===== src/rtl/xbar_bypass_cfg_sequencer_pkg.sv =====
// ----------------------------------------------------------------------------
// xbar_bypass_cfg_sequencer_pkg
// Shared definitions for the bypass-crossbar configuration sequencer:
//   - crossbar output-port indices (EAST..TREG)
//   - reserved select codes (idle / illegal)
//   - 22-bit per-context routing word layout
//   - sequencer FSM state encoding
// ----------------------------------------------------------------------------
package xbar_bypass_cfg_sequencer_pkg;

    localparam int NUM_PORTS = 6;

    localparam int EAST  = 0;
    localparam int SOUTH = 1;
    localparam int WEST  = 2;
    localparam int NORTH = 3;
    localparam int ALU_T = 4;
    localparam int TREG  = 5;

    // Code 7 parks a port (no source selected); code 6 has no meaning and is
    // flagged as a configuration error.
    localparam logic [2:0] XBAR_SEL_IDLE    = 3'b111;
    localparam logic [2:0] XBAR_SEL_ILLEGAL = 3'b110;

    // sel[i] occupies bits [3i+2:3i]; regbypass occupies [21:18].
    typedef struct packed {
        logic [3:0]      regbypass;
        logic [5:0][2:0] sel;
    } xbar_ctx_word_t;

    typedef enum logic [1:0] {
        S_IDLE = 2'd0,
        S_RUN  = 2'd1,
        S_DONE = 2'd2
    } seq_state_t;

endpackage


===== src/rtl/xbar_bypass_cfg_sequencer_decoder_onehot.sv =====
// ----------------------------------------------------------------------------
// decoder_onehot
// Turns one 3-bit crossbar select code into a 6-bit one-hot select.
//   code    : encoded source (0..5 = source index, 7 = idle, 6 = illegal)
//   onehot  : one-hot select, all-zero for idle or illegal codes
//   illegal : high when code is the reserved illegal value
// ----------------------------------------------------------------------------
module decoder_onehot
    import xbar_bypass_cfg_sequencer_pkg::*;
(
    input  logic [2:0] code,
    output logic [5:0] onehot,
    output logic       illegal
);

    always_comb begin
        onehot  = '0;
        illegal = 1'b0;
        if (code == XBAR_SEL_ILLEGAL) begin
            illegal = 1'b1;
        end else if (code != XBAR_SEL_IDLE) begin
            onehot = 6'b000001 << code;
        end
    end

endmodule


===== src/rtl/xbar_bypass_cfg_sequencer.sv =====
// ----------------------------------------------------------------------------
// xbar_bypass_cfg_sequencer
// Stores per-context crossbar routing words and replays them in a modulo
// schedule, driving six one-hot output selects and the regbypass vector.
//
// Ports:
//   clk, reset          : clock, asynchronous active-low reset
//   i__cfg_valid/ready  : config write handshake
//   i__cfg_addr/data    : context index and 22-bit routing word
//   i__ii, i__num_iter  : initiation interval and iteration count (on start)
//   i__start            : single-cycle start pulse
//   i__stall            : freezes the schedule (outputs, ctx, iter hold)
//   o__sel[6]           : one-hot select per port (EAST,SOUTH,WEST,NORTH,ALU_T,TREG)
//   o__regbypass        : bypass enables [0]=E [1]=W [2]=N [3]=S
//   o__ctx_id           : context currently driven
//   o__busy, o__done    : running / one-cycle completion pulse
//   o__cfg_err          : sticky config error, cleared by an accepted start
//   o__dbg_state        : current FSM state (seq_state_t encoding)
//
// Handshake: a config write transfers on a clock edge where i__cfg_valid and
// o__cfg_ready are both high. o__cfg_ready is high only in IDLE and does not
// depend on i__cfg_valid; a valid request may be held until it is accepted.
// ----------------------------------------------------------------------------
module xbar_bypass_cfg_sequencer
    import xbar_bypass_cfg_sequencer_pkg::*;
#(
    parameter int NUM_CONTEXTS   = 16,
    parameter int CTX_ADDR_WIDTH = $clog2(NUM_CONTEXTS),
    parameter int ITER_WIDTH     = 16
) (
    input  logic                      clk,
    input  logic                      reset,
    input  logic                      i__cfg_valid,
    output logic                      o__cfg_ready,
    input  logic [CTX_ADDR_WIDTH-1:0] i__cfg_addr,
    input  logic [21:0]               i__cfg_data,
    input  logic [CTX_ADDR_WIDTH:0]   i__ii,
    input  logic [ITER_WIDTH-1:0]     i__num_iter,
    input  logic                      i__start,
    input  logic                      i__stall,
    output logic [5:0]                o__sel [NUM_PORTS],
    output logic [3:0]                o__regbypass,
    output logic [CTX_ADDR_WIDTH-1:0] o__ctx_id,
    output logic                      o__busy,
    output logic                      o__done,
    output logic                      o__cfg_err,
    output logic [1:0]                o__dbg_state
);

    seq_state_t                state;
    logic [CTX_ADDR_WIDTH-1:0] ctx;
    logic [ITER_WIDTH-1:0]     iter;
    logic [ITER_WIDTH-1:0]     iter_last;   // num_iter-1, avoids overflow at max
    logic [CTX_ADDR_WIDTH:0]   ii_last;     // ii-1
    logic                      last_issued; // final context of final iteration is on the outputs

    xbar_ctx_word_t            mem [NUM_CONTEXTS];
    xbar_ctx_word_t            rd_word;
    logic [5:0]                dec_sel [NUM_PORTS];
    logic [NUM_PORTS-1:0]      dec_illegal;

    logic addr_ok;
    logic wr_en;
    logic start_ok;

    assign o__cfg_ready = (state == S_IDLE);
    assign o__dbg_state = state;

    assign addr_ok  = ({1'b0, i__cfg_addr} < (CTX_ADDR_WIDTH+1)'(NUM_CONTEXTS));
    assign wr_en    = i__cfg_valid && o__cfg_ready && addr_ok;
    assign start_ok = (i__ii != '0)
                   && (i__ii <= (CTX_ADDR_WIDTH+1)'(NUM_CONTEXTS))
                   && (i__num_iter != '0);

    // ctx is held at 0 outside RUN, so this read also supplies context 0 on
    // the start edge.
    assign rd_word = mem[ctx];

    for (genvar p = 0; p < NUM_PORTS; p++) begin : g_dec
        decoder_onehot u_dec (
            .code    (rd_word.sel[p]),
            .onehot  (dec_sel[p]),
            .illegal (dec_illegal[p])
        );
    end

    // Context memory: not reset.
    always_ff @(posedge clk) begin
        if (wr_en) begin
            mem[i__cfg_addr] <= xbar_ctx_word_t'(i__cfg_data);
        end
    end

    always_ff @(posedge clk or negedge reset) begin
        if (!reset) begin
            state        <= S_IDLE;
            ctx          <= '0;
            iter         <= '0;
            iter_last    <= '0;
            ii_last      <= '0;
            last_issued  <= 1'b0;
            o__regbypass <= '0;
            o__ctx_id    <= '0;
            o__busy      <= 1'b0;
            o__done      <= 1'b0;
            o__cfg_err   <= 1'b0;
            for (int p = 0; p < NUM_PORTS; p++) o__sel[p] <= '0;
        end else begin
            case (state)
                S_IDLE: begin
                    if (i__cfg_valid && !addr_ok) o__cfg_err <= 1'b1;
                    if (i__start) begin
                        if (start_ok) begin
                            // Start edge issues context 0 directly.
                            state        <= S_RUN;
                            o__busy      <= 1'b1;
                            o__sel       <= dec_sel;
                            o__regbypass <= rd_word.regbypass;
                            o__ctx_id    <= '0;
                            o__cfg_err   <= |dec_illegal;
                            ii_last      <= i__ii - 1'b1;
                            iter_last    <= i__num_iter - 1'b1;
                            iter         <= '0;
                            last_issued  <= 1'b0;
                            if (i__ii == (CTX_ADDR_WIDTH+1)'(1)) begin
                                ctx <= '0;
                                if (i__num_iter == ITER_WIDTH'(1)) last_issued <= 1'b1;
                                else                               iter        <= ITER_WIDTH'(1);
                            end else begin
                                ctx <= CTX_ADDR_WIDTH'(1);
                            end
                        end else begin
                            o__cfg_err <= 1'b1;
                        end
                    end
                end

                S_RUN: begin
                    if (!i__stall) begin
                        if (last_issued) begin
                            state        <= S_DONE;
                            o__busy      <= 1'b0;
                            o__done      <= 1'b1;
                            o__regbypass <= '0;
                            o__ctx_id    <= '0;
                            last_issued  <= 1'b0;
                            for (int p = 0; p < NUM_PORTS; p++) o__sel[p] <= '0;
                        end else begin
                            o__sel       <= dec_sel;
                            o__regbypass <= rd_word.regbypass;
                            o__ctx_id    <= ctx;
                            if (|dec_illegal) o__cfg_err <= 1'b1;
                            if ({1'b0, ctx} == ii_last) begin
                                ctx <= '0;
                                if (iter == iter_last) last_issued <= 1'b1;
                                else                   iter        <= iter + 1'b1;
                            end else begin
                                ctx <= ctx + 1'b1;
                            end
                        end
                    end
                end

                S_DONE: begin
                    state   <= S_IDLE;
                    o__done <= 1'b0;
                end

                default: begin
                    state <= S_IDLE;
                end
            endcase
        end
    end

endmodule


===== config.mk =====
export PLATFORM = ihp-sg13g2
export DESIGN_NAME = xbar_bypass_cfg_sequencer
export DESIGN_NICKNAME = d
export VERILOG_FILES = /design/src/rtl/xbar_bypass_cfg_sequencer_pkg.sv /design/src/rtl/xbar_bypass_cfg_sequencer_decoder_onehot.sv /design/src/rtl/xbar_bypass_cfg_sequencer.sv
export SDC_FILE = /design/constraint.sdc
export NUM_CORES = 1
export LEC_CHECK = 0
export BUFFER_PORTS_ARGS = -buffer_cell sg13g2_buf_2
export CORE_MARGIN = 25
export CORE_UTILIZATION = 50
export DETAILED_ROUTE_END_ITERATION = 8
export PLACE_DENSITY = 0.76
export SKIP_LAST_GASP = 1
export SLEW_MARGIN = 5
export SYNTH_ARGS = -nofsm -noshare
export SYNTH_HDL_FRONTEND = slang
export SYNTH_HIERARCHICAL = 1
export SYNTH_SLANG_ARGS = --single-unit

===== constraint.sdc =====
create_clock -name clk -period 2.15 [get_ports clk]
set_input_delay 0.645 -clock clk [delete_from_list [all_inputs] [get_ports clk]]
set_output_delay 0.645 -clock clk [all_outputs]
set_load 0.02 [all_outputs]

==> flow_metrics.py, run 1 <==
metrics = {
    "pwr": {
        "finalPower_mw": 21.6,
        "p_leak_nw": 2260,
        "ir_drop_mv": 6.94,
        "power.density_nw_per_um2": 467,
    },
    "worst_setup_path": {
        "crit_path_max_fanout": 8,
        "crit_start": "ctx[1]",
        "crit_path_start_kind": "register",
        "cp_slowest_cell": "buf_1",
        "cp.arrival_ns": 2.19,
        "crit_cells": 13,
        "reg2reg_to": "o__cfg_err",
        "worstSetupEndpointType": "register",
        "r2r_cells": 13,
        "worst_path_largest_cell_delay_ns": 0.26,
        "endpoint": "o__cfg_err",
        "critical_path_class": "register to register",
        "worst-path-buf-inv": 5,
        "r2r_setup_slack_ns": 0.13,
        "reg2reg_from": "ctx[1]",
        "cp.required_ns": 2.32,
        "crit_chain": "buf_8 > buf_1 > buf_1 > mux4_1 > a21oi_1 > a221oi_1 > buf_2 > inv_1 > and3_1 > nor2_1 > nand2_1 > nor2_1 > o21ai_1",
        "path_delay_family": "buffers and inverters",
    },
    "floorplan": {
        "io_pins": 102,
        "initial_utilization_pct": 51.1,
        "fp.dieW_um": 331,
        "die_area_um2": 110000,
        "die_y_um": 331,
        "num_tap_cells": 0,
        "row_count": 73,
        "coreArea_um2": 77400,
    },
    "yosys": {
        "synthCells": 1749,
        "avgSynthCellArea_um2": 22.6,
        "synth_ff_type": "dfrbpq_1",
        "ys_seq_elements": 443,
        "synth_cell_types": 40,
        "ys_seq_area_share_pct": 55.0,
        "yosys_warnings": 9,
        "syn_area_um2": 39500,
    },
    "cts": {
        "cts.sinks": 443,
        "cts_tree": "built",
        "root_buffer": "buf_16",
        "clockBufferDepth": 3,
        "insertion_delay_ns": 0.29,
        "htree_num_levels": 3,
        "ctsHoldBuffers": 0,
        "clk_pin_slew_ns": 0.03,
        "numCtsBuffers": 65,
    },
    "routing": {
        "viasPerCell": 6.14,
        "drt-pass1-iter-count": 4,
        "totalWireLength_um": 75200,
        "drtIter0Drc": 674,
        "drcViolationCount": 0,
        "antenna_left": 0,
        "routedWlPerCell_um": 32.1,
        "via_count": 14351,
    },
    "layout": {
        "final_layout_size_suffix_gt1_share_pct": 11.8,
        "areaGrowthSynthToFinish_pct": 17.0,
        "nNetsFinal": 2392,
        "nFillCells": 3719,
        "final_cells": 2339,
        "diodes": 0,
    },
    "sta": {
        "finalCritPeriodShare_pct": 93.9,
        "hold_viol": 0,
        "finalSetupTns_ns": 0,
        "setup_violations": 0,
        "setup_slack_ns": 0.131,
        "clock_skew_ns": 0.0114,
        "relSlewSlack_pct": 80.1,
        "period_needed_ns": 2.02,
        "tightestPinTransition_ns": 0.500,
        "drv_fanout": 0,
        "maxSlewViolCount": 0,
        "grt_setup_unrepaired": "true",
        "whs_ns": 0.282,
        "max_freq_mhz": 495,
    },
    "placed_design": {
        "portBuffers": 101,
        "place_inst": 2265,
        "gp_congestion": 0.494,
        "pre_cts_ws_ns": -0.00837,
        "dp_hpwl_um": 57300,
    },
    "grt": {
        "metal4_usage_pct": 0.0703,
        "antenna_found_initial": 1,
        "grt_remaining_overflow": 0,
        "grt_max_degree": 9,
        "gr-usage-metal3_pct": 14.8,
        "grt_use_total_pct": 8.88,
        "grt_pass1_vias": 15412,
        "use_metal2_pct": 21.3,
        "grt.busiest_layer": "Metal2",
        "grt_pass1_wl_um": 113000,
    },
    "flow_run": {
        "maxCapViolCount": 0,
    },
    "outcome": {
        "status": "complete, no violations",
    },
    "hold_path": {
        "min_path_type": "register to register",
    },
}
==> repair_timing <==
action,CTS,global route
hold endpoints to repair,0,0
setup buffers,0,8
endpoints found under the setup margin,3,6
gates resized for setup,2,6
pin swaps,0,5
==> registers in the layout, indices dropped and copies added, names as in the netlist <==
name and cells:
o__dbg_state 2, o__ctx_id 4, ctx 4, iter 16
last_issued 1, o__busy 1, o__cfg_err 1, ii_last 5
o__done 1, o__regbypass 4, mem 352, iter_last 16
o__sel 36
==> through the flow <==
step	instance area, µm²	util (%)
2_1_floorplan	42000	-
3_3_place_gp	43100	55.7
3_5_place_dp	43100	55.8
4_1_cts	46100	59.6
5_1_grt	46200	59.7
6_report	46200	59.7
==> cell usage in the layout (no fill, tap or decap), types with 16 or more instances in the layout <==
master and n:
a21oi_1 49, a221oi_1 16, a22oi_1 19, and2_1 34, buf_1 190, buf_16 66
buf_2 141, buf_8 25, dfrbpq_1 442, inv_1 77, mux2_1 370, mux4_1 72
nand2_1 99, nor2_1 69, nor2b_1 31, nor3_1 34, o21ai_1 101, tiehi 352
xor2_1 23
==> power breakdown <==
group	total, mW	internal, mW	switching (mW)
clock	6.85	4.46	2.39
sequential	11.6	11.4	0.131
combinational	3.17	1.63	1.55
total	21.6	17.5	4.07
==> layer usage <==
layer | share of wire, % | up-vias | wire (µm)
Metal2 | 51 | 6714 | 38600
Metal3 | 46 | 294 | 34700
Metal5 | 0.0067 | - | 5
Metal1 | - | 7341 | -
Metal4 | 2.5 | 2 | 1850
==> Yosys cell counts (2+ instances only) <==
library cell,instances,area [µm²]
and2_1,34,308
inv_1,77,419
nor3_2,4,65.3
buf_1,83,602
a221oi_1,16,232
o21ai_1,101,916
or3_1,2,25.4
nor2b_1,31,281
nor2b_2,12,152
a21o_1,9,114
nand4_1,6,65.3
nor4_2,4,87.1
nand3_1,15,136
nand2b_1,13,118
a22oi_1,19,206
dfrbpq_1,443,21700
xor2_1,23,334
buf_8,32,755
xnor2_1,10,145
nor3_1,34,308
nor2_2,5,54.4
buf_2,53,481
mux4_1,72,2740
or4_2,2,32.7
a21oi_1,50,454
and4_1,4,58.1
or2_1,6,54.4
nand3b_1,2,25.4
nor2_1,70,508
nand2_1,99,719
nor4_1,9,98.0
buf_4,24,348
and3_1,9,114
mux2_1,370,6710
==> worst min-delay path by stage <==
stage / slack [ns] / depth (start not counted) / startpoint / endpoint
after CTS: 0.29 / 2 / o__regbypass[2] / o__regbypass[2]
final: 0.28 / 2 / o__regbypass[2] / o__regbypass[2]
after global placement: 0.27 / 2 / o__ctx_id[1] / o__ctx_id[1]
after global routing: 0.30 / 2 / o__sel[25] / o__sel[25]
after detailed placement: 0.28 / 2 / o__regbypass[2] / o__regbypass[2]
after floorplan: 0.27 / 1 / ii_last[4] / ii_last[4]
==> cell families (layout without fill, tap and decap cells) <==
kind of cell              Yosys count  in the layout  share of synthesized area (%)
buffers and inverters             270            509                           6.71
xor gates and xnor gates           33             33                           1.21
AOI/OAI and AO/OA                 197            197                           4.94
DFF                               443            443                           55.0
and+or+nand+nor                   362            362                           8.17
other                               1            352                         0.0184
muxes                             443            443                           24.0
==> cell type report <==
type / instances / area [µm²] / share of cell area [%]
Sequential cell: 443 / 21700 / 47.0
Multi-Input combinational cell: 1035 / 15100 / 32.8
Timing Repair Buffer: 366 / 3390 / 7.34
Clock buffer: 66 / 2990 / 6.48
Tie cell: 352 / 2550 / 5.53
Inverter: 77 / 419 / 0.907
==> worst min-delay path, stage by stage, from the launching register on <==
cell and delay [ns]:
dfrbpq_1 0.17, nand2_1 0.04, o21ai_1 0.04
Power figures use the tool's default switching activity.
==> inputs of run 2 (changes only) <==
--- a/config.mk
+++ b/config.mk
@@ -9,10 +9,10 @@
 export CORE_MARGIN = 25
 export CORE_UTILIZATION = 50
 export DETAILED_ROUTE_END_ITERATION = 8
-export PLACE_DENSITY = 0.76
+export PLACE_DENSITY = 0.77
+export SKIP_CTS_REPAIR_TIMING = 1
 export SKIP_LAST_GASP = 1
-export SLEW_MARGIN = 5
+export SLEW_MARGIN = 20
 export SYNTH_ARGS = -nofsm -noshare
 export SYNTH_HDL_FRONTEND = slang
-export SYNTH_HIERARCHICAL = 1
 export SYNTH_SLANG_ARGS = --single-unit
==> run 2 against run 1 <==
  * Largest power group unchanged
  * Register-to-register slack barely moved
  * Via count fell by 2.0%
  * Total power rose by 2.2%
  * Wire length rose by 0.47%
==> flow_metrics.py, run 2 <==
metrics = {
    "floorplan": {
        "die_area_um2": 107000,
        "initial_utilization_pct": 50.4,
        "io_pins": 102,
        "coreArea_um2": 76400,
        "row_count": 73,
        "fp.dieW_um": 327,
        "num_tap_cells": 0,
        "die_y_um": 327,
    },
    "hold_path": {
        "hold_depth": 2,
        "hold_start": "o__sel[25]",
        "min_to": "o__sel[25]",
        "min_path_type": "register to register",
    },
    "sta": {
        "setup_violations": 0,
        "clock_skew_ns": 0.00548,
        "hold_viol": 0,
        "max_freq_mhz": 499,
        "finalCritPeriodShare_pct": 93.2,
        "drv_fanout": 0,
        "setup_slack_ns": 0.146,
        "period_needed_ns": 2.00,
        "maxSlewViolCount": 0,
        "relSlewSlack_pct": 82.7,
        "tightestPinTransition_ns": 0.435,
        "finalSetupTns_ns": 0,
        "grt_setup_unrepaired": "false",
    },
    "layout": {
        "final_cells": 2253,
        "areaGrowthSynthToFinish_pct": 16.4,
        "final_common_cell": "dfrbpq_1",
        "final_layout_size_suffix_gt1_share_pct": 10.8,
        "seqCellArea_um2": 21700,
        "reg.largest.list": "mem (352), o__sel (36)",
        "largest_reg_flops": 352,
        "multi_input_area_um2": 14600,
        "largest-register": "mem",
        "final_util_pct": 58.6,
        "nNetsFinal": 2306,
        "nFillCells": 3675,
        "final_area_um2": 44800,
        "diodes": 0,
        "final_cell_mix": "dfrbpq_1, mux2_1, tiehi, buf_1, buf_2",
    },
    "worst_setup_path": {
        "worstSetupEndpointType": "register",
        "reg2reg_from": "ctx[2]",
        "r2r_cells": 9,
        "critPathMostFrequentCell": "a221oi_1",
        "reg2reg_to": "o__cfg_err",
        "cp_slowest_cell": "dfrbpq_1",
        "r2r_setup_slack_ns": 0.15,
        "cp.required_ns": 2.37,
        "crit_start": "ctx[2]",
        "cp.arrival_ns": 2.22,
        "critical_path_class": "register to register",
        "crit_path_max_fanout": 8,
        "crit_chain": "buf_1 > buf_2 > mux2_1 > a221oi_1 > or2_1 > a221oi_1 > and2_1 > a221oi_1 > a21oi_1",
        "crit_path_start_kind": "register",
        "worst_path_largest_cell_delay_ns": 0.30,
    },
    "yosys": {
        "yosysMostFrequentCell": "dfrbpq_1",
        "ys_seq_elements": 443,
        "synthXorXnorAreaFrac_pct": 1.09,
        "synth_compound_area_share_pct": 5.72,
        "syn_area_um2": 38500,
        "synth_ff_type": "dfrbpq_1",
        "synth_largest_area_cell": "dfrbpq_1",
        "synthMuxAreaShare_pct": 24.2,
        "avgSynthCellArea_um2": 22.8,
        "yosys_warnings": 1,
        "synth.area.top_cells": "dfrbpq_1, mux2_1, mux4_1",
        "synthCells": 1690,
        "synth-simple-area-share_pct": 6.94,
        "yosysTopAreaCellShare_pct": 56.4,
        "synth_comb_area_leader": "multiplexers",
        "synth_cell_types": 38,
        "synthTopCellsByCount": "dfrbpq_1, mux2_1, o21ai_1, nand2_1, buf_1",
        "ys_seq_area_share_pct": 56.4,
    },
    "outcome": {
        "status": "complete, no violations",
    },
    "cts": {
        "clk_pin_slew_ns": 0.03,
        "cts_tree": "built",
        "root_buffer": "buf_8",
        "clockBufferDepth": 3,
        "insertion_delay_ns": 0.35,
        "numCtsBuffers": 65,
        "cts.sinks": 443,
        "htree_num_levels": 3,
    },
    "placed_design": {
        "gp_congestion": 0.531,
        "placed_area_um2": 42000,
        "portBuffers": 101,
        "dp_hpwl_um": 57700,
        "pre_cts_ws_ns": -0.0682,
        "place_inst": 2187,
    },
    "routing": {
        "drcViolationCount": 0,
        "antenna_left": 0,
        "routedWlPerCell_um": 33.5,
        "viasPerCell": 6.24,
        "drt-pass1-iter-count": 4,
        "totalWireLength_um": 75500,
        "via_count": 14063,
        "drtIter0Drc": 671,
    },
    "pwr": {
        "p_leak_nw": 2280,
        "power.density_nw_per_um2": 493,
        "ir_drop_mv": 13.7,
    },
    "grt": {
        "grt_use_total_pct": 9.03,
        "antenna_found_initial": 0,
        "grt_pass1_wl_um": 112000,
        "grt_pass1_vias": 14754,
        "grt_remaining_overflow": 0,
        "grt_max_degree": 9,
    },
    "flow_run": {
        "maxCapViolCount": 0,
    },
}
-- run 2: changes by cell type in the layout (fill, tap and decap cells not counted), moves of 10 or more --
cell     before  now
buf_8        25   15
o21ai_1     101  131
mux2_1      370  387
nor3_1       34   21
nor2b_1      31    9
mux4_1       72   60
buf_1       190  177
a21oi_1      49   37
nor2b_2      12    0
nand2_1      99  110
inv_1        77   33
-- run 2: worst max-delay path by stage --
stage | end | slack, ns
after global placement | o__regbypass[2] | 0.01
final | o__cfg_err | 0.15
after floorplan | iter[8] | 0.13
after CTS | o__cfg_err | 0.16
after global routing | o__cfg_err | 0.01
after detailed placement | iter[11] | -0.07
-- run 2: report_power, final --
group          total (mW)  switching [mW]  internal, mW
Sequential           11.7           0.183          11.5
Clock                6.45            2.32          4.13
Combinational        3.89            2.07          1.82
Total                22.1            4.57          17.5
-- run 2: area by class of cell --
class,count,share of cell area (%)
Clock buffer,66,6.25
Sequential cell,443,48.5
Timing Repair Buffer,343,6.55
Multi-Input combinational cell,1013,32.6
Tie cell,352,5.70
Inverter,36,0.450
-- run 2: worst max-delay path, delay by kind of cell (launching register included) --
kind / cells / cell delay [ns]
compound gates: 4 / 0.67
buf+inv: 2 / 0.44
flops: 1 / 0.30
simple gates: 2 / 0.26
mux: 1 / 0.20
-- run 2: metrics by stage --
stage	power (mW)	hold slack (ns)
finish	22.1	0.280
floorplan	14.6	0.254
global route	22.6	0.287
global placement	15.6	0.265
CTS	22.0	0.279
detailed placement	15.7	0.270
-- run 2: per-layer routing --
layer   GRT usage [%]  wire (µm)  up-vias
Metal1              -          -     7136
Metal2           21.7      39300     6689
Metal3           14.9      34500      231
Metal4          0.209       1600        7
Metal5              0        100        -
-- run 2: logic make-up (layout without fill, tap and decap cells) --
kind of cell | Yosys count | count (layout)
other cells | 1 | 352
flops | 443 | 443
compound gates | 222 | 222
mux | 447 | 447
xor+xnor | 29 | 29
buf+inv | 233 | 445
simple gates | 315 | 315
==> inputs of run 3 (changes only) <==
--- a/config.mk
+++ b/config.mk
@@ -9,7 +9,7 @@
 export CORE_MARGIN = 25
 export CORE_UTILIZATION = 50
 export DETAILED_ROUTE_END_ITERATION = 8
-export PLACE_DENSITY = 0.77
+export PLACE_DENSITY_LB_ADDON = 0.12
 export SKIP_CTS_REPAIR_TIMING = 1
 export SKIP_LAST_GASP = 1
 export SLEW_MARGIN = 20
==> constraint.sdc (replaced) <==
create_clock -name clk -period 2.4 [get_ports clk]
set_input_delay 0.72 -clock clk [delete_from_list [all_inputs] [get_ports clk]]
set_output_delay 0.72 -clock clk [all_outputs]
set_load 0.02 [all_outputs]
==> run 3 against run 2 <==
  * Register-to-register slack better by 0.11 ns
  * Cell count down 0.89%
  * Wire length increased by 0.86%
  * Sequential share of layout area barely moved
  * Critical path depth up 1
  * Utilization hardly changed
  * Flip-flop and latch count is the same
  * Total power is 10% lower
  * Clock power is 9.9% lower
  * Largest cell class unchanged
  * Highest routed layer is now Metal4
==> flow_metrics.py, run 3 (synthesized netlist as in run 2, its figures left out) <==
metrics = {
    "outcome": {
        "status": "complete, no violations",
    },
    "placed_design": {
        "pre_cts_ws_ns": -0.0215,
        "place_inst": 2167,
        "portBuffers": 101,
        "dp_hpwl_um": 58000,
        "gp_congestion": 0.537,
    },
    "routing": {
        "drtIter0Drc": 607,
        "drt-pass1-iter-count": 4,
        "antenna_left": 0,
        "dr_wl_metal3_um": 37300,
        "totalWireLength_um": 76200,
        "viasPerCell": 6.11,
        "wl_metal2_um": 37700,
        "routedWlPerCell_um": 34.1,
        "via_count": 13648,
        "drcViolationCount": 0,
        "wl_metal4_um": 1120,
    },
    "grt": {
        "grt_use_total_pct": 9.17,
        "grt_pass1_vias": 14793,
        "grt_pass1_wl_um": 114000,
        "metal4_usage_pct": 0.0593,
        "grt_max_degree": 9,
        "grt.busiest_layer": "Metal2",
        "grt_remaining_overflow": 0,
        "gr-usage-metal3_pct": 16.2,
        "use_metal2_pct": 20.9,
        "antenna_found_initial": 0,
    },
    "layout": {
        "diodes": 0,
        "final_layout_size_suffix_gt1_share_pct": 11.1,
        "final_cells": 2233,
        "final_util_pct": 58.6,
        "areaGrowthSynthToFinish_pct": 16.3,
        "largest-register": "mem",
        "largest_reg_flops": 352,
        "final_cell_mix": "dfrbpq_1, mux2_1, tiehi, buf_1, buf_2",
        "final_common_cell": "dfrbpq_1",
        "seqCellArea_um2": 21700,
        "reg.largest.list": "mem (352), o__sel (36)",
        "nFillCells": 3833,
        "nNetsFinal": 2286,
        "multi_input_area_um2": 14600,
    },
    "sta": {
        "tightestPinTransition_ns": 0.540,
        "setup_slack_ns": 0.251,
        "grt_setup_unrepaired": "false",
        "relSlewSlack_pct": 78.5,
        "finalCritPeriodShare_pct": 89.6,
        "whs_ns": 0.281,
        "hold_viol": 0,
        "maxSlewViolCount": 0,
        "drv_fanout": 0,
        "max_freq_mhz": 465,
        "clock_skew_ns": 0.00932,
        "setup_violations": 0,
        "period_needed_ns": 2.15,
    },
    "pwr": {
        "finalPower_mw": 19.8,
        "ir_drop_mv": 6.53,
        "p_leak_nw": 2260,
        "power.density_nw_per_um2": 442,
    },
    "flow_run": {
        "maxCapViolCount": 0,
    },
    "cts": {
        "insertion_delay_ns": 0.36,
        "clk_pin_slew_ns": 0.03,
        "cts_tree": "built",
        "root_buffer": "buf_8",
        "clockBufferDepth": 3,
        "cts.sinks": 443,
        "htree_num_levels": 3,
        "numCtsBuffers": 65,
    },
    "hold_path": {
        "min_to": "o__ctx_id[1]",
        "hold_start": "o__ctx_id[1]",
        "hold_depth": 2,
        "min_path_type": "register to register",
    },
    "worst_setup_path": {
        "cp.arrival_ns": 2.36,
        "crit_path_max_fanout": 8,
        "worst_path_largest_cell_delay_ns": 0.24,
        "crit_path_start_kind": "input port",
        "reg2reg_from": "ctx[0]",
        "r2r_cells": 8,
        "critical_path_class": "input port to register",
        "cp_slowest_cell": "nor4_1",
        "cp.required_ns": 2.61,
        "worstSetupEndpointType": "register",
        "crit_chain": "buf_2 > nor4_1 > nand4_1 > or2_1 > a22oi_1 > buf_2 > buf_1 > buf_1 > nand2_1 > o21ai_1",
        "r2r_setup_slack_ns": 0.26,
        "reg2reg_to": "o__cfg_err",
    },
    "floorplan": {
        "die_area_um2": 107000,
        "initial_utilization_pct": 50.4,
        "coreArea_um2": 76400,
        "fp.dieW_um": 327,
        "die_y_um": 327,
        "io_pins": 102,
        "num_tap_cells": 0,
        "row_count": 73,
    },
}
-- run 3: changes by cell type in the layout (fill, tap and decap cells not counted) --
cell and delta:
buf_1 -23, buf_8 +6, buf_2 -3, buf_16 +1
buf_4 -1
-- run 3: how the worst max path moves through the flow --
stage,startpoint,end,slack (ns),cells after the start
floorplan,i__num_iter[6],iter[8],0.30,14
global placement,i__num_iter[6],o__sel[11],0.04,10
detailed placement,i__num_iter[6],o__sel[11],-0.02,10
CTS,ctx[0],o__cfg_err,0.26,8
global route,ctx[0],o__cfg_err,0.01,8
finish,i__num_iter[6],o__sel[8],0.25,10
-- run 3: per-stage QoR --
stage / cell area, µm² / setup TNS, ns
after CTS: 44800 / 0
after global routing: 44800 / 0
after floorplan: 41000 / 0
after global placement: 42000 / 0
after detailed placement: 42000 / -0.0798
final: 44800 / 0
-- run 3: layout make-up --
| cell class | instances | area share, % |
|---|---|---|
| sequential | 443 | 48.5 |
| multi-input combinational | 1013 | 32.6 |
| clock buffer | 66 | 6.25 |
| timing repair buffer | 323 | 6.50 |
| inverter | 36 | 0.450 |
| tie | 352 | 5.71 |
-- run 3: report_power, final --
part | switching [mW] | total (mW) | internal, mW
logic | 1.82 | 3.45 | 1.63
registers | 0.179 | 10.5 | 10.3
clock network | 2.11 | 5.81 | 3.70
-- run 3: worst max-delay path, delay by kind of cell --
kind,cells,cell delay (ns)
AND/OR/NAND/NOR,4,0.72
AO/OA/AOI/OAI,2,0.29
buffers and inverters,4,0.63
-- run 3: metal layers --
metal / share of wire [%] / vias to the layer above
Metal5: 0 / -
Metal4: 1.5 / 0
Metal3: 49 / 171
Metal2: 50 / 6384
Metal1: - / 7093
